--- config.mk ---
export PLATFORM = ihp-sg13g2
export DESIGN_NAME = coverfloat_vector_assembler_flat
export DESIGN_NICKNAME = d
export VERILOG_FILES = /design/src/rtl/coverfloat_pkg.sv /design/src/rtl/coverfloat_vector_assembler_if.sv /design/src/rtl/coverfloat_vec_check.sv /design/src/rtl/coverfloat_vector_assembler.sv /design/src/flat_wrapper.sv
export SDC_FILE = /design/constraint.sdc
export NUM_CORES = 2
export LEC_CHECK = 0
export ABC_AREA = 1
export CORE_MARGIN = 30
export CORE_UTILIZATION = 60
export CTS_CLUSTER_DIAMETER = 60
export DETAILED_ROUTE_END_ITERATION = 8
export DONT_BUFFER_PORTS = 1
export GPL_ROUTABILITY_DRIVEN = 1
export PLACE_DENSITY = 0.81
export SETUP_SLACK_MARGIN = 0.4
export SLEW_MARGIN = 20
export SYNTH_ARGS = -nofsm -noshare
export SYNTH_HDL_FRONTEND = slang
export SYNTH_SLANG_ARGS = --single-unit
--- constraint.sdc ---
create_clock -name clk -period 1.7 [get_ports clk]
set_input_delay 0.085 -clock clk [delete_from_list [all_inputs] [get_ports clk]]
set_output_delay 0.085 -clock clk [all_outputs]
set_load 0.005 [all_outputs]
--- src/rtl/coverfloat_pkg.sv ---
// Shared constants, vector layout and helpers for the coverage collector front end.
package coverfloat_pkg;

  localparam int COVER_VECTOR_WIDTH = 801;
  localparam int COVER_VEC_NWORDS   = 26;
  localparam int COVER_VEC_PAD_W    = 32 * COVER_VEC_NWORDS - COVER_VECTOR_WIDTH;

  // Rounding modes
  localparam logic [7:0] ROUND_NEAR_EVEN   = 8'h00;
  localparam logic [7:0] ROUND_MINMAG      = 8'h01;
  localparam logic [7:0] ROUND_MIN         = 8'h02;
  localparam logic [7:0] ROUND_MAX         = 8'h03;
  localparam logic [7:0] ROUND_NEAR_MAXMAG = 8'h04;
  localparam logic [7:0] ROUND_ODD         = 8'h05;

  // Format codes
  localparam logic [7:0] FMT_HALF   = 8'h00;
  localparam logic [7:0] FMT_SINGLE = 8'h01;
  localparam logic [7:0] FMT_DOUBLE = 8'h02;
  localparam logic [7:0] FMT_QUAD   = 8'h03;
  localparam logic [7:0] FMT_BF16   = 8'h04;
  localparam logic [7:0] FMT_INT    = 8'h81;
  localparam logic [7:0] FMT_UINT   = 8'hC1;
  localparam logic [7:0] FMT_LONG   = 8'h82;
  localparam logic [7:0] FMT_ULONG  = 8'hC2;
  localparam logic [7:0] FMT_INVAL  = 8'hFF;

  // Field LSB offsets inside the packed vector
  localparam int OFF_OP       = 769;
  localparam int OFF_RM       = 761;
  localparam int OFF_A        = 633;
  localparam int OFF_B        = 505;
  localparam int OFF_C        = 377;
  localparam int OFF_OP_FMT   = 369;
  localparam int OFF_RES      = 241;
  localparam int OFF_RES_FMT  = 233;
  localparam int OFF_INT_SIGN = 232;
  localparam int OFF_INT_EXP  = 200;
  localparam int OFF_INT_SIG  = 8;
  localparam int OFF_FLAGS    = 0;

  // First member lands at the MSB end of the 801-bit vector
  typedef struct packed {
    logic [31:0]  op;
    logic [7:0]   rm;
    logic [127:0] a;
    logic [127:0] b;
    logic [127:0] c;
    logic [7:0]   op_fmt;
    logic [127:0] res;
    logic [7:0]   res_fmt;
    logic         int_sign;
    logic [31:0]  int_exp;
    logic [191:0] int_sig;
    logic [7:0]   flags;
  } cover_vec_t;

  typedef enum logic [0:0] {IDLE, COLLECT} asm_state_t;

  function automatic logic fmt_is_legal(input logic [7:0] fmt);
    case (fmt)
      FMT_HALF, FMT_SINGLE, FMT_DOUBLE, FMT_QUAD, FMT_BF16,
      FMT_INT, FMT_UINT, FMT_LONG, FMT_ULONG, FMT_INVAL: return 1'b1;
      default: return 1'b0;
    endcase
  endfunction

endpackage

--- src/rtl/coverfloat_vector_assembler_if.sv ---
// Word-stream input and unpacked-vector output bundle of the assembler.
interface coverfloat_vector_assembler_if;
  logic         in_valid;
  logic         in_ready;
  logic [31:0]  in_word;
  logic         out_valid;
  logic         out_ready;
  logic [31:0]  out_op;
  logic [7:0]   out_rm;
  logic [127:0] out_a;
  logic [127:0] out_b;
  logic [127:0] out_c;
  logic [7:0]   out_op_fmt;
  logic [127:0] out_res;
  logic [7:0]   out_res_fmt;
  logic         out_int_sign;
  logic [31:0]  out_int_exp;
  logic [191:0] out_int_sig;
  logic [7:0]   out_flags;
  logic         out_err;
  logic         err_sticky;
  logic [31:0]  vec_count;

  // Assembler side
  modport master (
    input  in_valid, in_word, out_ready,
    output in_ready, out_valid, out_op, out_rm, out_a, out_b, out_c, out_op_fmt,
           out_res, out_res_fmt, out_int_sign, out_int_exp, out_int_sig, out_flags,
           out_err, err_sticky, vec_count
  );

  // Word source and coverpoint sampler side
  modport slave (
    output in_valid, in_word, out_ready,
    input  in_ready, out_valid, out_op, out_rm, out_a, out_b, out_c, out_op_fmt,
           out_res, out_res_fmt, out_int_sign, out_int_exp, out_int_sig, out_flags,
           out_err, err_sticky, vec_count
  );
endinterface

--- src/rtl/coverfloat_vec_check.sv ---
// Combinational malformed-vector detector: padding, rounding mode and format codes.
module coverfloat_vec_check
  import coverfloat_pkg::*;
(
  input  cover_vec_t                 vec_i,
  input  logic [COVER_VEC_PAD_W-1:0] pad_i,
  output logic                       err_o
);

  // Payload fields carry no legality information
  logic unused_payload;
  assign unused_payload = ^{vec_i.op, vec_i.a, vec_i.b, vec_i.c, vec_i.res, vec_i.int_sign,
                            vec_i.int_exp, vec_i.int_sig, vec_i.flags};

  // Any single violation marks the whole vector malformed
  always_comb begin
    err_o = 1'b0;
    if (|pad_i)                       err_o = 1'b1;
    if (vec_i.rm > ROUND_ODD)         err_o = 1'b1;
    if (!fmt_is_legal(vec_i.op_fmt))  err_o = 1'b1;
    if (!fmt_is_legal(vec_i.res_fmt)) err_o = 1'b1;
  end

endmodule

--- src/rtl/coverfloat_vector_assembler.sv ---
// Reassembles 26-word streams into 801-bit coverage vectors and presents
// the unpacked fields through a one-entry valid/ready output register.
module coverfloat_vector_assembler
  import coverfloat_pkg::*;
#(
  parameter int WORD_W = 32,
  parameter int VEC_W  = COVER_VECTOR_WIDTH,
  parameter int NWORDS = COVER_VEC_NWORDS
) (
  input  logic                           clk,
  input  logic                           reset,
  input  logic                           flush,
  coverfloat_vector_assembler_if.master bus
);

  localparam int          BUF_W = (NWORDS - 1) * WORD_W;
  localparam logic [4:0]  LAST  = 5'(NWORDS - 1);

  asm_state_t        state_q, state_d;
  logic [4:0]        wcnt_q, wcnt_d;
  logic [WORD_W-1:0] slice_q [NWORDS-1];
  logic [BUF_W-1:0]  asm_vec;
  cover_vec_t        full_vec;
  cover_vec_t        vec_q;
  logic              out_valid_q, out_err_q, err_sticky_q;
  logic [31:0]       vec_count_q;
  logic              accept, drain, transfer, chk_err;

  // Only the final word can stall, and only while the held vector is not draining
  assign bus.in_ready = !((wcnt_q == LAST) && out_valid_q && !bus.out_ready);
  assign accept       = bus.in_valid && bus.in_ready && !flush;
  assign drain        = out_valid_q && bus.out_ready;

  // Words 0..24 are buffered; word 25 bypasses straight into the output register
  generate
    for (genvar gi = 0; gi < NWORDS - 1; gi++) begin : g_flatten
      assign asm_vec[gi*WORD_W +: WORD_W] = slice_q[gi];
    end
  endgenerate

  assign full_vec = cover_vec_t'({bus.in_word[0], asm_vec[VEC_W-2:0]});

  coverfloat_vec_check u_check (
    .vec_i (full_vec),
    .pad_i (bus.in_word[WORD_W-1:1]),
    .err_o (chk_err)
  );

  // Collector state register
  always_ff @(posedge clk) begin
    if (reset) begin
      state_q <= IDLE;
      wcnt_q  <= 5'd0;
    end else begin
      state_q <= state_d;
      wcnt_q  <= wcnt_d;
    end
  end

  // Collector next state; flush wins over any word offered in the same cycle
  always_comb begin
    state_d  = state_q;
    wcnt_d   = wcnt_q;
    transfer = 1'b0;
    if (flush) begin
      state_d = IDLE;
      wcnt_d  = 5'd0;
    end else if (accept) begin
      case (state_q)
        IDLE: begin
          state_d = COLLECT;
          wcnt_d  = 5'd1;
        end
        COLLECT: begin
          if (wcnt_q == LAST) begin
            state_d  = IDLE;
            wcnt_d   = 5'd0;
            transfer = 1'b1;
          end else begin
            wcnt_d = wcnt_q + 5'd1;
          end
        end
        default: begin
          state_d = IDLE;
          wcnt_d  = 5'd0;
        end
      endcase
    end
  end

  // Word buffer; stale contents are harmless since every slice is rewritten per vector
  always_ff @(posedge clk) begin
    if (!reset && accept && (wcnt_q != LAST)) begin
      slice_q[wcnt_q] <= bus.in_word;
    end
  end

  // Output register, error flags and delivery counter
  always_ff @(posedge clk) begin
    if (reset) begin
      out_valid_q  <= 1'b0;
      out_err_q    <= 1'b0;
      err_sticky_q <= 1'b0;
      vec_count_q  <= 32'd0;
      vec_q        <= '0;
    end else begin
      if (transfer) begin
        out_valid_q  <= 1'b1;
        vec_q        <= full_vec;
        out_err_q    <= chk_err;
        err_sticky_q <= err_sticky_q | chk_err;
      end else if (drain) begin
        out_valid_q <= 1'b0;
      end
      if (drain) begin
        vec_count_q <= vec_count_q + 32'd1;
      end
    end
  end

  assign bus.out_valid    = out_valid_q;
  assign bus.out_err      = out_err_q;
  assign bus.err_sticky   = err_sticky_q;
  assign bus.vec_count    = vec_count_q;
  assign bus.out_op       = vec_q.op;
  assign bus.out_rm       = vec_q.rm;
  assign bus.out_a        = vec_q.a;
  assign bus.out_b        = vec_q.b;
  assign bus.out_c        = vec_q.c;
  assign bus.out_op_fmt   = vec_q.op_fmt;
  assign bus.out_res      = vec_q.res;
  assign bus.out_res_fmt  = vec_q.res_fmt;
  assign bus.out_int_sign = vec_q.int_sign;
  assign bus.out_int_exp  = vec_q.int_exp;
  assign bus.out_int_sig  = vec_q.int_sig;
  assign bus.out_flags    = vec_q.flags;

endmodule

--- src/flat_wrapper.sv ---
// flat-port wrapper written by rule: the top's interface ports become plain ports
module coverfloat_vector_assembler_flat import coverfloat_pkg::*;
#(
  parameter int WORD_W = 32,
  parameter int VEC_W  = COVER_VECTOR_WIDTH,
  parameter int NWORDS = COVER_VEC_NWORDS
)
  (clk, reset, flush, bus_in_valid, bus_in_word, bus_out_ready, bus_in_ready, bus_out_valid, bus_out_op, bus_out_rm, bus_out_a, bus_out_b, bus_out_c, bus_out_op_fmt, bus_out_res, bus_out_res_fmt, bus_out_int_sign, bus_out_int_exp, bus_out_int_sig, bus_out_flags, bus_out_err, bus_err_sticky, bus_vec_count);
  coverfloat_vector_assembler_if bus_i ();
  input  logic clk;
  input  logic reset;
  input  logic flush;
  input wire logic [$bits(bus_i.in_valid)-1:0] bus_in_valid;
  input wire logic [$bits(bus_i.in_word)-1:0] bus_in_word;
  input wire logic [$bits(bus_i.out_ready)-1:0] bus_out_ready;
  output wire logic [$bits(bus_i.in_ready)-1:0] bus_in_ready;
  output wire logic [$bits(bus_i.out_valid)-1:0] bus_out_valid;
  output wire logic [$bits(bus_i.out_op)-1:0] bus_out_op;
  output wire logic [$bits(bus_i.out_rm)-1:0] bus_out_rm;
  output wire logic [$bits(bus_i.out_a)-1:0] bus_out_a;
  output wire logic [$bits(bus_i.out_b)-1:0] bus_out_b;
  output wire logic [$bits(bus_i.out_c)-1:0] bus_out_c;
  output wire logic [$bits(bus_i.out_op_fmt)-1:0] bus_out_op_fmt;
  output wire logic [$bits(bus_i.out_res)-1:0] bus_out_res;
  output wire logic [$bits(bus_i.out_res_fmt)-1:0] bus_out_res_fmt;
  output wire logic [$bits(bus_i.out_int_sign)-1:0] bus_out_int_sign;
  output wire logic [$bits(bus_i.out_int_exp)-1:0] bus_out_int_exp;
  output wire logic [$bits(bus_i.out_int_sig)-1:0] bus_out_int_sig;
  output wire logic [$bits(bus_i.out_flags)-1:0] bus_out_flags;
  output wire logic [$bits(bus_i.out_err)-1:0] bus_out_err;
  output wire logic [$bits(bus_i.err_sticky)-1:0] bus_err_sticky;
  output wire logic [$bits(bus_i.vec_count)-1:0] bus_vec_count;
  assign bus_i.in_valid = bus_in_valid;
  assign bus_i.in_word = bus_in_word;
  assign bus_i.out_ready = bus_out_ready;
  assign bus_in_ready = bus_i.in_ready;
  assign bus_out_valid = bus_i.out_valid;
  assign bus_out_op = bus_i.out_op;
  assign bus_out_rm = bus_i.out_rm;
  assign bus_out_a = bus_i.out_a;
  assign bus_out_b = bus_i.out_b;
  assign bus_out_c = bus_i.out_c;
  assign bus_out_op_fmt = bus_i.out_op_fmt;
  assign bus_out_res = bus_i.out_res;
  assign bus_out_res_fmt = bus_i.out_res_fmt;
  assign bus_out_int_sign = bus_i.out_int_sign;
  assign bus_out_int_exp = bus_i.out_int_exp;
  assign bus_out_int_sig = bus_i.out_int_sig;
  assign bus_out_flags = bus_i.out_flags;
  assign bus_out_err = bus_i.out_err;
  assign bus_err_sticky = bus_i.err_sticky;
  assign bus_vec_count = bus_i.vec_count;
  coverfloat_vector_assembler #(.WORD_W(WORD_W), .VEC_W(VEC_W), .NWORDS(NWORDS)) u_core (.clk(clk), .reset(reset), .flush(flush), .bus(bus_i));
endmodule
==> results.sh <==
export IMPL_fin_nets=9009
export IMPL_final_common_cell="tiehi"
export IMPL_hold_path_depth=5
export IMPL_drv_fanout=1
export IMPL_outcome="finished, violations left"
export IMPL_failed_checks="max-fanout violations, negative setup slack"
export IMPL_start_util_pct=60.5
export IMPL_fp_dieW_um=509
export IMPL_track_usage_pct=16.8
export IMPL_row_count=118
export IMPL_drive_above_1_share_pct=9.47
export IMPL_ir_drop_v=0.0206
export IMPL_synth_top_area_cell="dfrbpq_1"
export IMPL_grt_pass1_vias=54100
export IMPL_synth_cell_types=29
export IMPL_dp_hpwl_mm=244
export IMPL_clk_pin_slew_ns=0.02
export IMPL_cts_max_level=5
export IMPL_antenna_cells=0
export IMPL_avgSynthCellArea_sq_um=18.7
export IMPL_avgRoutedWirePerCell_um=40.2
export IMPL_ant_nets=0
export IMPL_critPathMaxFanout=4
export IMPL_cts_root_buf="buf_16"
export IMPL_drtPass1Iterations=5
export IMPL_portBuffers=0
export IMPL_cts_made_buffers=259
export IMPL_drc=0
export IMPL_whs_ns=0.0908
export IMPL_reg2reg_slack_ns=-0.12
export IMPL_slew_headroom_pct=70.0
export IMPL_worstSetupStartpointType="flip-flop"
export IMPL_setup_tns_final_ns=-0.350
export IMPL_grt_max_degree=32
export IMPL_period_needed_ns=1.82
export IMPL_nWellTaps=0
export IMPL_layout_common_cells="tiehi (1642), dfrbpq_1 (1628), o21ai_1 (1609), inv_1 (871), nand2_1 (819)"
export IMPL_clock_path_buffers=4
export IMPL_synthCells=6491
export IMPL_vias=58500
export IMPL_cap_violations=0
export IMPL_fillCellCount=6674
export IMPL_yosys_area_top_type_share_pct=66.4
export IMPL_cts_tree="built"
export IMPL_area_growth_synth_to_final_pct=27.7
export IMPL_max_freq_mhz=550
export IMPL_finalCritPeriodShare_pct=107
export IMPL_dpl_cell_area_sq_um=135000
export IMPL_grt_ovfl_total=0
export IMPL_critical_path_class="reg2reg"
export IMPL_hold_viol_final=0
export IMPL_endpoint_kind="flip-flop"
export IMPL_mappedNetlistArea_sq_um=121000
export IMPL_die_area_sq_um=260000
export IMPL_critical_path_arrival_ns=2.14
export IMPL_final_area_sq_um=155000
export IMPL_power_mw=90.7
export IMPL_routed_via_density=6.50
export IMPL_rr_worst_depth=12
export IMPL_yosysWarnings=5
export IMPL_worstHoldPathType="in2reg"
export IMPL_finalClockSkew_ns=0.0219
export IMPL_fin_ws_ns=-0.117
export IMPL_cts_sinks=1642
export IMPL_insertion_delay_ns=0.45
export IMPL_dr_first_iter_drc_count=5995
export IMPL_slew_violations=0
export IMPL_antenna_found_initial=7
export IMPL_rsz0062_at_grt="yes"
export IMPL_core_sq_um=200000
export IMPL_yosys_register_bits=1642
export IMPL_gp_congestion=0.589
export IMPL_ioPinCount=874
export IMPL_total_leakage_power_nw=4210
export IMPL_die_y_um=509
export IMPL_yosysSeqAreaShare_pct=66.4
export IMPL_drt_total_wl_mm=362
export IMPL_p_per_area_nw_per_um2=586
export IMPL_critPathRequiredTime_ns=2.02
export IMPL_synth_area_top_cells="dfrbpq_1 (66%), o21ai_1 (12%), a21oi_1 (6.1%)"
export IMPL_setup_viol=8
export IMPL_tightest_slew_ns=0.752
export IMPL_grt_pass1_wl_mm=489
export IMPL_postLayoutCoreUtil_pct=77.3
## sequential cells by signal (all words and copies together), names as in the netlist, 8 cells and up
register / cells
bus_out_res_fmt: 8
bus_out_op: 31
bus_out_int_sig: 192
u_core.bus.vec_count: 32
bus_out_a: 128
u_core.slice_q: 800
bus_out_op_fmt: 8
bus_out_rm: 8
bus_out_flags: 8
bus_out_c: 128
bus_out_b: 128
bus_out_int_exp: 32
bus_out_res: 128
## worst max-delay path, stage by stage (launching register included)
cell      delay, ns
dfrbpq_2       0.23
nand2_2        0.08
nor2_2         0.08
nand4_1        0.18
nor3_2         0.15
nand4_1        0.15
nor3_2         0.17
nand4_1        0.14
buf_2          0.12
nor3_2         0.09
nand3_1        0.16
nand2b_2       0.06
nor2b_2        0.10
## path summary, 6_finish.rpt
path                         startpoint                       end
hold reg to reg   u_core.slice_q[19][7]     u_core.slice_q[19][7]
setup / recovery   u_core.bus.out_valid  u_core.bus.vec_count[28]
hold / removal                    reset       bus_out_int_sig[35]
setup reg to reg   u_core.bus.out_valid  u_core.bus.vec_count[28]
## where the power goes
group          switching, mW  total, mW  internal [mW]
sequential             0.133       52.8           52.7
combinational           1.68       2.02          0.340
clock                   12.2       35.8           23.6
total                   14.1       90.7           76.6
## Yosys cell counts (all sizes together)
| master | n |
|---|---|
| a21oi | 810 |
| a22oi | 1 |
| and2 | 4 |
| and3 | 4 |
| and4 | 1 |
| buf | 542 |
| dfrbpq | 1642 |
| inv | 874 |
| nand2 | 855 |
| nand2b | 6 |
| nand3 | 11 |
| nand4 | 17 |
| nor2 | 49 |
| nor2b | 6 |
| nor3 | 48 |
| nor4 | 10 |
| o21ai | 1609 |
| or4 | 1 |
| tiehi | 1 |
## stage by stage
step           worst slack [ns]  std cells
5_1_grt                  -0.185       9000
3_5_place_dp             -0.188       8543
6_report                 -0.117       9000
2_1_floorplan             0.121       8132
4_1_cts                  0.0764       8966
3_3_place_gp            -0.0666       8537
## what timing repair did
item                                   in CTS  in global routing
gates resized for setup                   424                188
setup endpoints to repair                1532               1620
hold buffers                               25                  0
setup buffers                             109                 29
pin swaps                                  87                 54
endpoints found under the hold margin      75                  0
## area by class of cell
cell class              instances  area [sq um]  share of cell area (%)
tie cells                    1642         11900                    7.70
repair buffers               1121         14900                    9.65
clock inverters                13          90.7                  0.0586
flip-flops and latches       1642         80500                    52.0
multi-input cells            3432         30100                    19.4
inverters                     874          4810                    3.10
clock buffers                 276         12500                    8.07
## cell families after synthesis
family                 Yosys count  synth area share [%]
AOI/OAI and AO/OA             2420                  18.1
DFF                           1642                  66.4
buffers and inverters         1416                  9.15
and+or+nand+nor               1012                  6.35
other                            1               0.00599
## per-layer routing
layer | up-vias | GRT usage [%] | routed length [um]
Metal2 | 28200 | 41.3 | 173000
Metal4 | 162 | 2.88 | 40500
Metal5 | - | 0.146 | 2000
Metal3 | 4214 | 24.8 | 147000
Metal1 | 25900 | - | -
No activity file was read; power rests on OpenSTA's default activity.
